File: config.mk
export PLATFORM = asap7
export DESIGN_NAME = riscv_rf_wb_arb_flat
export DESIGN_NICKNAME = d
export VERILOG_FILES = /design/src/rtl/riscv_rf_wb_arb_pkg.sv /design/src/rtl/riscv_rf_wb_arb_if.sv /design/src/rtl/riscv_rr_arbiter.sv /design/src/rtl/riscv_rf_wb_arb.sv /design/src/flat_wrapper.sv
export SDC_FILE = /design/constraint.sdc
export NUM_CORES = 1
export LEC_CHECK = 0
export BUFFER_PORTS_ARGS = -buffer_cell BUFx2_ASAP7_75t_R
export CORE_MARGIN = 1
export CORE_UTILIZATION = 38
export CORNER = TC
export CTS_CLUSTER_DIAMETER = 10
export DETAILED_ROUTE_END_ITERATION = 6
export PLACE_DENSITY = 0.71
export SLEW_MARGIN = 20
export SYNTH_ARGS = -nofsm -noshare
export SYNTH_HDL_FRONTEND = slang
export SYNTH_SLANG_ARGS = --single-unit
export TNS_END_PERCENT = 1
File: constraint.sdc
# times in ps, capacitances in fF
create_clock -name clk -period 720 [get_ports clk]
set_input_delay 108 -clock clk [delete_from_list [all_inputs] [get_ports clk]]
set_output_delay 108 -clock clk [all_outputs]
set_load 10 [all_outputs]
File: src/rtl/riscv_rf_wb_arb_pkg.sv
// rtl/riscv_rf_wb_arb_pkg.sv - shared register-index type, x0 constant and round-robin helper
package riscv_rf_wb_arb_pkg;

  localparam int AR_BITS_DEF = 5;

  typedef logic [AR_BITS_DEF-1:0] reg_idx_t;

  localparam reg_idx_t REG_X0 = '0;

  // Pointer successor after a grant to index g among n requesters.
  function automatic int rr_next(input int g, input int n);
    return (g + 1 >= n) ? 0 : g + 1;
  endfunction

endpackage

File: src/rtl/riscv_rf_wb_arb_if.sv
// rtl/riscv_rf_wb_arb_if.sv - writeback request/acknowledge bundle between requesters and arbiter
interface riscv_rf_wb_arb_if #(
  parameter int XLEN    = 32,
  parameter int AR_BITS = 5,
  parameter int NREQ    = 3
);

  logic [NREQ-1:0]    wb_req;
  logic [AR_BITS-1:0] wb_dst  [NREQ];
  logic [XLEN-1:0]    wb_dstv [NREQ];
  logic [NREQ-1:0]    wb_ack;

  modport master (
    output wb_req,
    output wb_dst,
    output wb_dstv,
    input  wb_ack
  );

  modport slave (
    input  wb_req,
    input  wb_dst,
    input  wb_dstv,
    output wb_ack
  );

endinterface

File: src/rtl/riscv_rr_arbiter.sv
// rtl/riscv_rr_arbiter.sv - combinational round-robin grant starting at a pointer, wrapping modulo NREQ
module riscv_rr_arbiter #(
  parameter int NREQ = 3,
  parameter int PW   = (NREQ > 1) ? $clog2(NREQ) : 1
) (
  input  logic [NREQ-1:0] req_i,
  input  logic [PW-1:0]   ptr_i,
  output logic [NREQ-1:0] gnt_o,
  output logic [PW-1:0]   idx_o,
  output logic            valid_o
);

  int            j;
  logic [PW-1:0] jj;

  always_comb begin
    gnt_o   = '0;
    idx_o   = '0;
    valid_o = 1'b0;
    j       = 0;
    jj      = '0;
    for (int i = 0; i < NREQ; i++) begin
      j  = (int'(ptr_i) + i) % NREQ;
      jj = PW'(j);
      if (!valid_o && req_i[jj]) begin
        valid_o   = 1'b1;
        gnt_o[jj] = 1'b1;
        idx_o     = jj;
      end
    end
  end

endmodule

File: src/rtl/riscv_rf_wb_arb.sv
// rtl/riscv_rf_wb_arb.sv - register-file writeback arbiter with pending-write scoreboard
module riscv_rf_wb_arb
  import riscv_rf_wb_arb_pkg::*;
#(
  parameter int XLEN    = 32,
  parameter int AR_BITS = 5,
  parameter int NREQ    = 3
) (
  input  logic                  clk,
  input  logic                  rstn,
  riscv_rf_wb_arb_if.slave      wb,
  input  logic                  iss_valid,
  input  logic [AR_BITS-1:0]    iss_dst,
  input  logic                  du_stall,
  input  logic                  du_we_rf,
  output logic                  rf_we,
  output logic [AR_BITS-1:0]    rf_dst,
  output logic [XLEN-1:0]       rf_dstv,
  output logic [2**AR_BITS-1:0] sb_busy
);

  localparam int PW   = (NREQ > 1) ? $clog2(NREQ) : 1;
  localparam int NREG = 2**AR_BITS;
  localparam logic [AR_BITS-1:0] X0 = AR_BITS'(REG_X0);

  logic [PW-1:0]      rr_ptr_q, rr_ptr_d;
  logic               rf_we_q, rf_we_d;
  logic [AR_BITS-1:0] rf_dst_q, rf_dst_d;
  logic [XLEN-1:0]    rf_dstv_q, rf_dstv_d;
  logic [NREG-1:0]    busy_q, busy_d;

  logic               hold;
  logic [NREQ-1:0]    gnt;
  logic [PW-1:0]      gidx;
  logic               gvalid;
  logic [AR_BITS-1:0] g_dst;
  logic [XLEN-1:0]    g_dstv;
  logic               g_write;

  // Debug ownership, debug stall and reset all mask requests before arbitration.
  assign hold = du_we_rf | du_stall | ~rstn;

  riscv_rr_arbiter #(.NREQ(NREQ), .PW(PW)) u_arb (
    .req_i   (wb.wb_req & {NREQ{~hold}}),
    .ptr_i   (rr_ptr_q),
    .gnt_o   (gnt),
    .idx_o   (gidx),
    .valid_o (gvalid)
  );

  assign wb.wb_ack = gnt;
  assign g_dst     = wb.wb_dst[gidx];
  assign g_dstv    = wb.wb_dstv[gidx];
  assign g_write   = gvalid && (g_dst != X0);

  always_comb begin
    rr_ptr_d  = gvalid ? PW'(rr_next(int'(gidx), NREQ)) : rr_ptr_q;
    rf_we_d   = g_write;
    rf_dst_d  = g_write ? g_dst  : rf_dst_q;
    rf_dstv_d = g_write ? g_dstv : rf_dstv_q;
    busy_d    = busy_q;
    if (g_write) begin
      busy_d[g_dst] = 1'b0;
    end
    // Applied after the clear so an issue to the same register keeps it pending.
    if (iss_valid && (iss_dst != X0)) begin
      busy_d[iss_dst] = 1'b1;
    end
    busy_d[0] = 1'b0;
  end

  always_ff @(posedge clk or negedge rstn) begin
    if (!rstn) begin
      rr_ptr_q  <= '0;
      rf_we_q   <= 1'b0;
      rf_dst_q  <= '0;
      rf_dstv_q <= '0;
      busy_q    <= '0;
    end else begin
      rr_ptr_q  <= rr_ptr_d;
      rf_we_q   <= rf_we_d;
      rf_dst_q  <= rf_dst_d;
      rf_dstv_q <= rf_dstv_d;
      busy_q    <= busy_d;
    end
  end

  assign rf_we   = rf_we_q;
  assign rf_dst  = rf_dst_q;
  assign rf_dstv = rf_dstv_q;
  assign sb_busy = busy_q;

endmodule
File: src/flat_wrapper.sv
// flat-port wrapper written by rule: the top's interface ports become plain ports
module riscv_rf_wb_arb_flat import riscv_rf_wb_arb_pkg::*;
#(
  parameter int XLEN    = 32,
  parameter int AR_BITS = 5,
  parameter int NREQ    = 3
)
  (clk, rstn, iss_valid, iss_dst, du_stall, du_we_rf, rf_we, rf_dst, rf_dstv, sb_busy, wb_wb_req, wb_wb_dst, wb_wb_dstv, wb_wb_ack);
  riscv_rf_wb_arb_if #(.XLEN(XLEN), .AR_BITS(AR_BITS), .NREQ(NREQ)) wb_i ();
  input  logic clk;
  input  logic rstn;
  input  logic iss_valid;
  input  logic [AR_BITS-1:0] iss_dst;
  input  logic du_stall;
  input  logic du_we_rf;
  output logic rf_we;
  output logic [AR_BITS-1:0] rf_dst;
  output logic [XLEN-1:0] rf_dstv;
  output logic [2**AR_BITS-1:0] sb_busy;
  input wire logic [$bits(wb_i.wb_req)-1:0] wb_wb_req;
  input wire logic [$bits(wb_i.wb_dst)-1:0] wb_wb_dst;
  input wire logic [$bits(wb_i.wb_dstv)-1:0] wb_wb_dstv;
  output wire logic [$bits(wb_i.wb_ack)-1:0] wb_wb_ack;
  assign wb_i.wb_req = wb_wb_req;
  assign wb_i.wb_dst = {>>{wb_wb_dst}};
  assign wb_i.wb_dstv = {>>{wb_wb_dstv}};
  assign wb_wb_ack = wb_i.wb_ack;
  riscv_rf_wb_arb #(.XLEN(XLEN), .AR_BITS(AR_BITS), .NREQ(NREQ)) u_core (.clk(clk), .rstn(rstn), .wb(wb_i), .iss_valid(iss_valid), .iss_dst(iss_dst), .du_stall(du_stall), .du_we_rf(du_we_rf), .rf_we(rf_we), .rf_dst(rf_dst), .rf_dstv(rf_dstv), .sb_busy(sb_busy));
endmodule
# After elaboration in Yosys (flattened, before gate mapping)
# Cells that the tools add are included.
# W data, S select, Z words.
[totals]
register_bits = 71
out_inout_bits = 73
in_bits = 124
[classes]
n_reduce_logical = 13
n_addsub = 3
n_div = 3
magnitude_cmp = 12
bitwise_logic = 11
muxes = 34
[ops]
columns = ["operator", "count"]
rows = [
  ["$mux W32", 4],
  ["$bmux W32 S2", 1],
  ["$mod A32 B3 Y32 const B", 2],
  ["$and A32 B32 Y32", 1],
  ["$mod A3 B3 Y32 const B", 1],
  ["$not A32 Y32", 1],
  ["$or A32 B32 Y32", 1],
  ["$lt A5 B6 Y1 const B", 2],
  ["$mux W1", 11],
  ["$bmux W5 S2", 1],
  ["$demux W1 S5", 2],
  ["$ge A5 B1 Y1 const B", 2],
  ["$mux W5", 2],
  ["$reduce_bool A5 Y1", 2],
  ["$logic_and A1 B1 Y1", 9],
  ["$lt A2 B3 Y1 const B", 3],
  ["$mux W3", 3],
  ["$mux W2", 4],
  ["$add A2 B1 Y3 const B", 2],
  ["$bmux W1 S2", 3],
  ["$demux W1 S2", 3],
  ["$ge A2 B1 Y1 const B", 3],
  ["$or A3 B3 Y3", 2],
  ["$add A2 B2 Y3 const B", 1],
  ["other kinds (7)", 10],
]

# Depth between registers and ports, before layout
# Gate-level depths: netlist of run 1.
[logic_depth]
ltp_word = 26
mapped_depth = 12
ltp_nobuf = 8

# By module
# From an unflattened synthesis of run 1, not the netlist that was laid out.
[unflattened]
hier_cells = 536
area_unflattened_um2 = 65.989
[by_module_without_submodules]
columns = ["module", "area_per_inst_um2", "seq_area_each_um2", "instances", "cells_each"]
rows = [
  ["riscv_rf_wb_arb", 64.531, 26.915, 1, 521],
  ["riscv_rr_arbiter", 1.458, 0.000, 1, 15],
]

# Least setup slack after synthesis of run 1
# Ideal clock, no wire load.
[synth_path]
kind = "input to register"
start = "in rstn"
end = "reg u_core.rf_dstv_q[10], in the netlist u_core.rf_dstv[10]"
stages = 11
slack_ps = 282.1
setup_ps = 26.9
arrival_ps = 410.9
n_path_buf = 4
required_ps = 693.1
path_cell_list = "BUFx2 -> AND5x2 -> AOI21x1 -> BUFx6f -> INVx4 -> AO32x1 -> BUFx6f -> AND5x2 -> NOR2x2 -> BUFx6f -> OAI21x1"
[synth_between]
elab_chain_cells = 19
word_cells_on_any_way = 29
classes_between = "18 x mux; 5 x bitwise; 6 x reduce/logical"
[synth_lines]
columns = ["item", "line_no", "source"]
rows = [
  ["from (decl)", "flat_wrapper.sv:11", "input logic rstn;"],
  ["$not A1 Y1 (*)", "riscv_rf_wb_arb.sv:41", "assign hold = du_we_rf | du_stall | ~rstn;"],
  ["$or A1 B1 Y1 (*)", "riscv_rf_wb_arb.sv:41", ""],
  ["$not A1 Y1 (*)", "riscv_rf_wb_arb.sv:44", ".req_i (wb.wb_req & {NREQ{~hold}}),"],
  ["$and A3 B3 Y3 (*)", "riscv_rf_wb_arb.sv:44", ""],
  ["$bmux W1 S2", "riscv_rr_arbiter.sv:25", "if (!valid_o && req_i[jj]) begin"],
  ["$mux W1 (implied by the code)", "riscv_rr_arbiter.sv:25", ""],
  ["$mux W1", "riscv_rr_arbiter.sv:25", ""],
  ["$logic_not A1 Y1", "riscv_rr_arbiter.sv:25", ""],
  ["(+2 left out)", "n/a", ""],
  ["$logic_not A1 Y1", "riscv_rr_arbiter.sv:25", ""],
  ["$logic_and A1 B1 Y1", "riscv_rr_arbiter.sv:25", ""],
  ["$mux W2", "riscv_rr_arbiter.sv:25", ""],
  ["$not A2 Y3 (implied by the code)", "riscv_rf_wb_arb.sv:52, riscv_rf_wb_arb.sv:53", ""],
  ["$bmux W5 S2", "riscv_rf_wb_arb.sv:52", "assign g_dst = wb.wb_dst[gidx];"],
  ["$mux W5 (implied by the code) (2 in series)", "riscv_rf_wb_arb.sv:52", ""],
  ["$reduce_bool A5 Y1", "riscv_rf_wb_arb.sv:54", "assign g_write = gvalid && (g_dst != X0);"],
  ["$logic_and A1 B1 Y1", "riscv_rf_wb_arb.sv:54", ""],
  ["to (signal assigned)", "riscv_rf_wb_arb.sv:83", "rf_dstv_q <= rf_dstv_d;"],
  ["to (decl)", "riscv_rf_wb_arb.sv:29", "logic [XLEN-1:0] rf_dstv_q, rf_dstv_d;"],
]
# Mark *: on every way between the ends. The rest lies on a longest branch, timed or not. The select of a mux whose other input is x is not followed.
# A chain may end at the register's enable or synchronous reset.

# Final worst setup path of run 1
[layout_path]
start = "reg u_core.rr_ptr_q[1]"
end = "out wb_wb_ack[1]"
[layout_between]
elab_chain_cells = 10
word_cells_on_any_way = 37
classes_between = "2 x add/sub; 3 x div; 6 x order compare; 17 x mux; 2 x bitwise; 7 x reduce/logical"
[layout_lines]
columns = ["item", "line_no", "source"]
rows = [
  ["from (decl)", "riscv_rf_wb_arb.sv:26", "logic [PW-1:0] rr_ptr_q, rr_ptr_d;"],
  ["from (signal assigned)", "riscv_rf_wb_arb.sv:80", "rr_ptr_q <= rr_ptr_d;"],
  ["$add A2 B1 Y3 / $mod A3 B3 Y32 (equally long branches)", "riscv_rr_arbiter.sv:23", "j = (int'(ptr_i) + i) % NREQ;"],
  ["$mod A32 B3 Y32, or another cell as far along", "riscv_rr_arbiter.sv:23", ""],
  ["$lt A2 B3 Y1 (implied by the code), or another cell as far along", "riscv_rr_arbiter.sv:27", "gnt_o[jj] = 1'b1;"],
  ["$logic_and A1 B1 Y1 (implied by the code), or another cell as far along", "riscv_rr_arbiter.sv:27", ""],
  ["$mux W1 (implied by the code), or another cell as far along", "riscv_rr_arbiter.sv:27", ""],
  ["$demux W1 S2, or another cell as far along", "riscv_rr_arbiter.sv:27", ""],
  ["$or A3 B3 Y3 (no line) / $mux W1 (equally long branches)", "n/a", ""],
  ["$mux W3 / $logic_not A1 Y1 (equally long branches)", "riscv_rr_arbiter.sv:25", ""],
  ["$or A3 B3 Y3 (no line) / $logic_and A1 B1 Y1 (equally long branches)", "n/a", ""],
  ["$mux W3 (*)", "riscv_rr_arbiter.sv:25", ""],
  ["to (decl)", "flat_wrapper.sv:23", "output wire logic [$bits(wb_i.wb_ack)-1:0] wb_wb_ack;"],
]
# Marks and branches as above.

==> impl_metrics.env, run 1 <==
export IMPL_status="completed"
export IMPL_num_vias=5751
export IMPL_crit_path_frequent_cell="BUFx3"
export IMPL_critPathMaxStageDelay_ps=87
export IMPL_cts_sinks=71
export IMPL_clk_transition_reported_paths_ps=21
export IMPL_postLayoutSetupSlackWorst_ps=202.4
export IMPL_synth_seq_area_share_pct=39.21
export IMPL_synth_comb_area_leader="compound AO/OA/AOI/OAI gates"
export IMPL_pre_cts_ws_ps=156.3
export IMPL_power_leakage_nw=64.03
export IMPL_relSlewSlack_pct=29.23
export IMPL_ir_worst_vdd_mv=0.9877
export IMPL_ant_nets=0
export IMPL_synthCells=509
export IMPL_insertion_delay_ps=62
export IMPL_grt_overflow=0
export IMPL_holdBufCountCts=0
export IMPL_vias_per_cell=6.703
export IMPL_syn_cell_area_um2=68.64
export IMPL_clockBufferDepth=2
export IMPL_io_pins=197
export IMPL_area_growth_pct=28.06
export IMPL_final_cell_mix="199 x BUFx2, 86 x INVx1, 71 x DFFASRHQNx1, 71 x TIEHIx1, 58 x OAI21x1"
export IMPL_slew_violations=0
export IMPL_p_seq_share_pct=35.7
export IMPL_layout_commonest_cell="BUFx2"
export IMPL_htreeDepth=3
export IMPL_antenna_cells=0
export IMPL_clock_power_share_pct=19.1
export IMPL_yosys_area_share_simple_pct=18.12
export IMPL_critPathKind="reg2out"
export IMPL_gr_usage_all_layers_pct=8.849
export IMPL_cp_start_kind="register"
export IMPL_fin_crit_sh_pct=71.89
export IMPL_power_internal_w=0.0002213
export IMPL_die_area_um2=238.4
export IMPL_drt_wl_total_mm=1.758
export IMPL_gp_congestion=0.5807
export IMPL_path_delay_family="buffers and inverters"
export IMPL_sw_frac_of_total_pct=44.90
export IMPL_ys_ff_latch=71
export IMPL_first_pass_iters=4
export IMPL_fin_crit_ps=517.6
export IMPL_finalHoldViolCount=0
export IMPL_grt_pass1_vias=5229
export IMPL_root_buffer="BUFx4"
export IMPL_tightest_slew_ps=226.5
export IMPL_fmax_mhz=1932
export IMPL_crit_path_end_kind="output port"
export IMPL_drt_wirelength_per_cell_um=2.049
export IMPL_yosys_warnings=1
export IMPL_layout_nets=880
export IMPL_synthAdderAreaFrac_pct=0
export IMPL_p_sw_w=0.0001804
export IMPL_worstHoldPathType="in2async"
export IMPL_avgSynthCellArea_um2=0.1349
export IMPL_port_buffers=195
export IMPL_worstPathArrival_ps=410
export IMPL_start_util_pct=38.74
export IMPL_tns_ps=0
export IMPL_synth_compound_area_share_pct=32.50
export IMPL_num_rows=49
export IMPL_clock_skew_ps=3.440
export IMPL_cts_setup_buffers=0
export IMPL_numCtsBuffers=9
export IMPL_cts_tree="done"
export IMPL_synthXorXnorAreaFrac_pct=0
export IMPL_crit_required_ps=612
export IMPL_crit_chain="INVx2 > OA21x2 > OR3x1 > BUFx3 > INVx1 > BUFx3 > BUFx2"
export IMPL_rsz0062_at_grt="no"
export IMPL_crit_slowest_cell="DFFASRHQNx1"
export IMPL_dpl_hpwl_mm=1.350
export IMPL_drv_cap=0
export IMPL_ctsResizeCount=0
export IMPL_grt_pass1_wl_mm=2.711
export IMPL_final_util_pct=49.61
export IMPL_die_x_um=15.44
export IMPL_coreArea_um2=177.2
export IMPL_power_density_mw_per_mm2=4570
export IMPL_die_height_um=15.44
export IMPL_ys_types=33
export IMPL_path_buf_inv=5
export IMPL_p_comb_share_pct=45.2
export IMPL_first_iter_violations=135
export IMPL_grt_start_max_net_pins=71
export IMPL_wl_m3_um=847
export IMPL_wl_m2_um=628
export IMPL_drc_errors=0
export IMPL_drive_gt1_share_pct=37.24
export IMPL_path_max_fanout=34
export IMPL_async_reset_ff_share_pct=100.0
export IMPL_synthFlopType="DFFASRHQNx1"
export IMPL_setup_viol=0
export IMPL_wl_m4_um=159
layout make-up:
class | instances | area (µm²)
Fill cell | 968 | 89.27
Tap cell | 98 | 2.858
Tie cell | 72 | 3.149
Inverter | 88 | 3.907
Timing Repair Buffer | 201 | 14.74
Clock buffer | 15 | 1.589
Multi-Input combinational cell | 313 | 34.74
Sequential cell | 71 | 26.91
kinds of logic after synthesis:
| group | after synthesis |
|---|---|
| AO/OA/AOI/OAI | 184 |
| AND/OR/NAND/NOR | 129 |
| buffers and inverters | 123 |
| flip-flops | 71 |
| other | 2 |
worst reg2reg max path, delay by kind of cell, from the launching register on:
family	cells	stage delay (ps)
flip-flops	1	80
AO/OA/AOI/OAI	4	176
AND/OR/NAND/NOR	2	125
buffers and inverters	2	104
metal layers:
layer / share of wire, % / up-vias / GRT usage (%)
M7: 0 / - / 0
M6: 0 / 0 / 0
M5: 6.9 / 0 / 3.999
M4: 9.0 / 143 / 2.494
M3: 48 / 401 / 17.58
M2: 36 / 3026 / 19.24
M1: - / 2181 / -
Yosys cell counts, types with 2 or more instances:
| master | instances | area share, % |
|---|---|---|
| OA31x2 | 3 | 0.96 |
| OAI22x1 | 43 | 9.1 |
| AO21x1 | 52 | 6.6 |
| OA22x2 | 8 | 1.7 |
| AND2x2 | 38 | 4.8 |
| DFFASRHQNx1 | 71 | 39 |
| OR2x2 | 2 | 0.25 |
| OR3x1 | 48 | 6.1 |
| AO22x1 | 2 | 0.38 |
| NOR2x1 | 2 | 0.25 |
| AO211x2 | 2 | 0.68 |
| NAND2x1 | 5 | 0.64 |
| NOR3x1 | 2 | 0.47 |
| AO31x2 | 3 | 1.0 |
| NAND3x1 | 4 | 0.93 |
| AND3x1 | 12 | 1.5 |
| OAI21x1 | 58 | 9.9 |
| NOR2x2 | 2 | 0.42 |
| AO32x1 | 6 | 1.0 |
| BUFx6f | 6 | 1.3 |
| AND4x1 | 8 | 1.2 |
| AND5x2 | 2 | 0.85 |
| OR4x1 | 3 | 0.45 |
| OA21x2 | 5 | 0.74 |
| INVx1 | 86 | 5.5 |
| BUFx2 | 29 | 3.1 |
registers in the layout, indices dropped and copies added, names as in the netlist:
name / flops
u_core.sb_busy: 31
u_core.rf_dstv: 32
u_core.rf_dst: 5
u_core.rf_we: 1
u_core.rr_ptr_q: 2
metrics by stage:
| stage | hold WS [ps] | power, W | cell area (µm²) | std cells |
|---|---|---|---|---|
| 4_1_cts | 37.27 | 0.0004031 | 87.90 | 858 |
| 3_3_place_gp | 56.39 | 0.0003277 | 86.31 | 843 |
| 5_1_grt | 33.96 | 0.0004140 | 87.90 | 858 |
| 2_1_floorplan | 54.76 | 0.0002836 | 71.70 | 579 |
| 6_report | 39.35 | 0.0004017 | 87.90 | 858 |
| 3_5_place_dp | 56.46 | 0.0003286 | 86.31 | 843 |
power groups by stage:
stage / clock network [W] / registers (W) / logic, W
after floorplan: 0 / 0.000143 / 0.000140
after global placement: 0 / 0.000146 / 0.000181
after detailed placement: 0 / 0.000146 / 0.000182
after CTS: 0.0000772 / 0.000144 / 0.000182
after global routing: 0.0000814 / 0.000145 / 0.000188
final: 0.0000768 / 0.000143 / 0.000182
path summary, 6_finish.rpt:
check	from	to	slack, ps	cells past startpoint
setup / recovery	u_core.rr_ptr_q[1]	wb_wb_ack[1]	202	7
hold / removal	rstn	u_core.rr_ptr_q[0]	39	1
max in group asynchronous	rstn	u_core.rf_dstv[7]	544	2
hold reg to reg	u_core.rf_dstv[11]	u_core.rf_dstv[11]	56	1
min in group clk	u_core.rf_dstv[11]	u_core.rf_dstv[11]	56	1
setup reg to reg	u_core.rr_ptr_q[0]	u_core.rf_dstv[6]	213	8
(Power assumes the default switching activity.)
==> inputs of run 2 (changes only) <==
- PLACE_DENSITY: 0.71 -> 0.73
- clock period: 720 -> 470 ps (I/O delays scaled with it)
==> impl_metrics.env, run 2 (synthesis results as in run 1) <==
export IMPL_status="completed"
export IMPL_drt_wl_total_mm=1.772
export IMPL_start_util_pct=38.74
export IMPL_die_area_um2=238.4
export IMPL_critPathKind="reg2out"
export IMPL_coreArea_um2=177.2
export IMPL_ir_worst_vdd_mv=1.976
export IMPL_power_density_mw_per_mm2=7133
export IMPL_power_internal_w=0.0003523
export IMPL_p_comb_share_pct=44.0
export IMPL_cp_start_kind="register"
export IMPL_drv_cap=0
export IMPL_area_growth_pct=29.91
export IMPL_first_iter_violations=155
export IMPL_worstPathArrival_ps=371
export IMPL_io_pins=197
export IMPL_fin_area_um2=89.17
export IMPL_die_height_um=15.44
export IMPL_numCtsBuffers=9
export IMPL_root_buffer="BUFx4"
export IMPL_rsz0062_at_grt="no"
export IMPL_cts_sinks=71
export IMPL_clock_skew_ps=3.564
export IMPL_ant_nets=0
export IMPL_layout_nets=889
export IMPL_grt_pass1_wl_mm=2.774
export IMPL_grt_overflow=0
export IMPL_cts_tree="done"
export IMPL_cts_setup_buffers=0
export IMPL_p_seq_share_pct=34.4
export IMPL_grt_start_max_net_pins=58
export IMPL_layout_commonest_cell="BUFx2"
export IMPL_final_util_pct=50.33
export IMPL_setup_viol=0
export IMPL_fmax_mhz=2267
export IMPL_power_leakage_nw=66.27
export IMPL_clockBufferDepth=2
export IMPL_sw_frac_of_total_pct=44.60
export IMPL_die_x_um=15.44
export IMPL_finalHoldViolCount=0
export IMPL_placed_cell_area_um2=87.22
export IMPL_grt_pass1_vias=5495
export IMPL_crit_path_end_kind="output port"
export IMPL_largest_reg_flops=32
export IMPL_relSlewSlack_pct=37.61
export IMPL_slew_violations=0
export IMPL_insertion_delay_ps=63
export IMPL_fin_crit_ps=441.1
export IMPL_num_rows=49
export IMPL_port_buffers=195
export IMPL_tns_ps=0
export IMPL_drc_errors=0
export IMPL_tightest_slew_ps=199.6
export IMPL_gp_congestion=0.5682
export IMPL_first_pass_iters=4
export IMPL_holdBufCountCts=0
export IMPL_fin_crit_sh_pct=93.86
export IMPL_crit_required_ps=400
export IMPL_drive_gt1_share_pct=38.05
export IMPL_num_vias=5805
export IMPL_clk_transition_reported_paths_ps=25
export IMPL_clock_power_share_pct=21.6
export IMPL_htreeDepth=3
export IMPL_drt_wirelength_per_cell_um=2.041
export IMPL_dpl_hpwl_mm=1.396
export IMPL_worstHoldPathType="in2reg"
export IMPL_antenna_cells=0
export IMPL_ctsResizeCount=0
export IMPL_path_max_fanout=34
export IMPL_vias_per_cell=6.688
export IMPL_p_sw_w=0.0002837
export IMPL_final_cell_mix="195 x BUFx2, 86 x INVx1, 71 x DFFASRHQNx1, 71 x TIEHIx1, 58 x OAI21x1"
export IMPL_gr_usage_all_layers_pct=9.066
[run 2: cell types whose count changed in the layout (fill, tap and decap cells not counted), sizes merged]
cell,previous run,this run
BUF,216,223
INV,88,91
[run 2: critical path, stage by stage, from the launching register on]
cell	delay [ps]
DFFASRHQNx1	79
INVx1	43
AO211x2	42
AOI21x1	23
INVx4	14
BUFx3	45
BUFx2	54
[run 2: layer usage]
| metal | GRT usage, % | wire [µm] | vias up |
|---|---|---|---|
| M7 | 0 | 0 | - |
| M2 | 19.44 | 620 | 3048 |
| M5 | 4.371 | 130 | 0 |
| M3 | 17.98 | 854 | 411 |
| M1 | - | - | 2200 |
| M6 | 0 | 0 | 0 |
| M4 | 2.608 | 167 | 146 |
[run 2: final cells by class]
cell class / instances / area [µm²]
Fill cell: 981 / 88.00
Multi-Input combinational cell: 313 / 34.74
Sequential cell: 71 / 26.91
Timing Repair Buffer: 210 / 15.64
Inverter: 88 / 3.907
Tie cell: 72 / 3.149
Tap cell: 98 / 2.858
Clock buffer: 13 / 1.706
Clock inverter: 3 / 0.2479
[run 2: power groups by stage]
stage / Combinational [W] / Clock [W] / Sequential (W)
floorplan: 0.000215 / 0 / 0.000220
global placement: 0.000280 / 0 / 0.000224
detailed placement: 0.000281 / 0 / 0.000224
CTS: 0.000281 / 0.000138 / 0.000219
global route: 0.000290 / 0.000144 / 0.000221
finish: 0.000280 / 0.000137 / 0.000219
[run 2: per-stage QoR]
stage	total power [W]	cells	setup WS, ps	hold slack, ps
2_1_floorplan	0.0004344	579	65.03	49.34
3_3_place_gp	0.0005034	852	55.02	56.10
5_1_grt	0.0006549	868	12.96	27.06
6_report	0.0006361	868	28.88	31.61
3_5_place_dp	0.0005050	852	50.27	56.40
4_1_cts	0.0006389	868	24.04	30.37
[run 2: worst paths after layout]
check | startpoint | endpoint | slack, ps | cells after the start
setup / recovery | u_core.rr_ptr_q[0] | wb_wb_ack[2] | 29 | 6
hold / removal | iss_dst[1] | u_core.sb_busy[30] | 32 | 2
setup reg to reg | u_core.rr_ptr_q[0] | u_core.rf_dstv[10] | 52 | 8
hold reg to reg | u_core.rf_dstv[15] | u_core.rf_dstv[15] | 55 | 1
max in group asynchronous | rstn | u_core.rf_dstv[9] | 349 | 2
min in group asynchronous | rstn | u_core.sb_busy[13] | 35 | 2
==> inputs of run 3 (changes only) <==
- CELL_PAD_IN_SITES_DETAIL_PLACEMENT: not set -> 0
- CELL_PAD_IN_SITES_GLOBAL_PLACEMENT: not set -> 1
- CORE_UTILIZATION: 38 -> 36
- PLACE_DENSITY: 0.73 -> 0.86
==> impl_metrics.env, run 3 (synthesis results as in run 1) <==
export IMPL_clk_transition_reported_paths_ps=23
export IMPL_gr_usage_all_layers_pct=8.747
export IMPL_setup_viol=0
export IMPL_io_pins=197
export IMPL_first_iter_violations=157
export IMPL_status="completed"
export IMPL_relSlewSlack_pct=41.86
export IMPL_vias_per_cell=6.730
export IMPL_grt_overflow=0
export IMPL_coreArea_um2=185.9
export IMPL_grt_pass1_vias=5477
export IMPL_cts_tree="done"
export IMPL_worstPathArrival_ps=382
export IMPL_cts_sinks=71
export IMPL_num_vias=5835
export IMPL_final_cell_mix="195 x BUFx2, 86 x INVx1, 71 x DFFASRHQNx1, 71 x TIEHIx1, 58 x OAI21x1"
export IMPL_tightest_slew_ps=186.1
export IMPL_drive_gt1_share_pct=37.81
export IMPL_crit_path_end_kind="output port"
export IMPL_root_buffer="BUFx4"
export IMPL_finalHoldViolCount=0
export IMPL_holdBufCountCts=0
export IMPL_grt_start_max_net_pins=61
export IMPL_layout_nets=887
export IMPL_final_util_pct=47.81
export IMPL_drv_cap=0
export IMPL_start_util_pct=36.93
export IMPL_critPathKind="reg2out"
export IMPL_drt_wirelength_per_cell_um=2.073
export IMPL_worstHoldPathType="in2async"
export IMPL_power_leakage_nw=65.67
export IMPL_multi_input_area_um2=34.74
export IMPL_numCtsBuffers=9
export IMPL_ctsResizeCount=0
export IMPL_ir_worst_vdd_mv=1.640
export IMPL_insertion_delay_ps=63
export IMPL_fin_crit_ps=452.6
export IMPL_rrSetupSlack_ps=48
export IMPL_die_x_um=15.81
export IMPL_antenna_cells=0
export IMPL_die_area_um2=249.9
export IMPL_wl_m4_um=187
export IMPL_area_growth_pct=29.48
export IMPL_clock_skew_ps=4.141
export IMPL_die_height_um=15.81
export IMPL_tns_ps=0
export IMPL_seqCellArea_um2=26.91
export IMPL_fin_crit_sh_pct=96.31
export IMPL_crit_required_ps=400
export IMPL_wl_m2_um=633
export IMPL_fmax_mhz=2209
export IMPL_path_max_fanout=33
export IMPL_power_density_mw_per_mm2=7049
export IMPL_wl_m3_um=821
export IMPL_layout_commonest_cell="BUFx2"
export IMPL_dpl_hpwl_mm=1.399
export IMPL_clockBufferDepth=2
export IMPL_cts_setup_buffers=0
export IMPL_cp_start_kind="register"
export IMPL_port_buffers=195
export IMPL_rsz0062_at_grt="no"
export IMPL_largest_reg_flops=32
export IMPL_ant_nets=0
export IMPL_slew_violations=0
export IMPL_num_rows=50
export IMPL_gp_congestion=0.5810
export IMPL_drt_wl_total_mm=1.797
export IMPL_drc_errors=0
export IMPL_grt_pass1_wl_mm=2.754
export IMPL_htreeDepth=3
export IMPL_first_pass_iters=4
export IMPL_fillers=1053
-- run 3: cell count changes in the layout (fill, tap and decap cells not counted), sizes merged --
cell / before / now
BUF: 223 / 221
INV: 91 / 90
-- run 3: final cells by class --
| cell class | instances | share of cell area (%) |
|---|---|---|
| clock inverter | 2 | 0.1804 |
| tie | 72 | 3.543 |
| sequential | 71 | 30.28 |
| inverter | 88 | 4.396 |
| multi-input combinational | 313 | 39.09 |
| timing repair buffer | 208 | 17.40 |
| clock buffer | 13 | 1.821 |
| tap | 100 | 3.281 |
-- run 3: worst paths after layout --
path                                         start            endpoint  cells after the start
min in group clk                        iss_dst[1]  u_core.sb_busy[30]                      2
max in group asynchronous                     rstn  u_core.sb_busy[12]                      2
worst max-delay path            u_core.rr_ptr_q[0]        wb_wb_ack[2]                      6
worst min-delay path                          rstn  u_core.sb_busy[21]                      2
worst min register to register  u_core.rf_dstv[10]  u_core.rf_dstv[10]                      1
worst max register to register  u_core.rr_ptr_q[0]  u_core.rf_dstv[11]                      9
-- run 3: stage by stage --
step | instance area, µm² | hold slack, ps | power, W | cells | worst slack, ps
finish | 88.88 | 33.96 | 0.0006265 | 867 | 17.36
global route | 88.88 | 30.04 | 0.0006454 | 867 | 4.936
CTS | 88.79 | 31.97 | 0.0006289 | 866 | 14.39
detailed placement | 87.01 | 56.59 | 0.0005046 | 851 | 49.26
global placement | 87.01 | 56.16 | 0.0005035 | 851 | 51.33
floorplan | 71.70 | 49.34 | 0.0004344 | 579 | 65.03
-- run 3: power by group --
part	internal, W	switching [W]	leakage (nW)
logic	0.0000859	0.000195	50.4
clock network	0.0000645	0.0000629	2.21
registers	0.000196	0.0000222	13.1
total	0.000346	0.000280	65.7
-- run 3: worst max-delay path: stages (launching register included) --
cell         delay [ps]
DFFASRHQNx1          79
INVx1                44
AO211x2              43
AOI21x1              27
INVx4                17
BUFx3                44
BUFx2                55
-- run 3: per-layer routing --
metal  up-vias  track usage (%)  share of wire (%)
M7           -                0                  0
M6           0                0                  0
M5           0            4.907                8.6
M4         149            2.735                 10
M3         408            16.31                 46
M2        3083            19.23                 35
M1        2195                -                  -
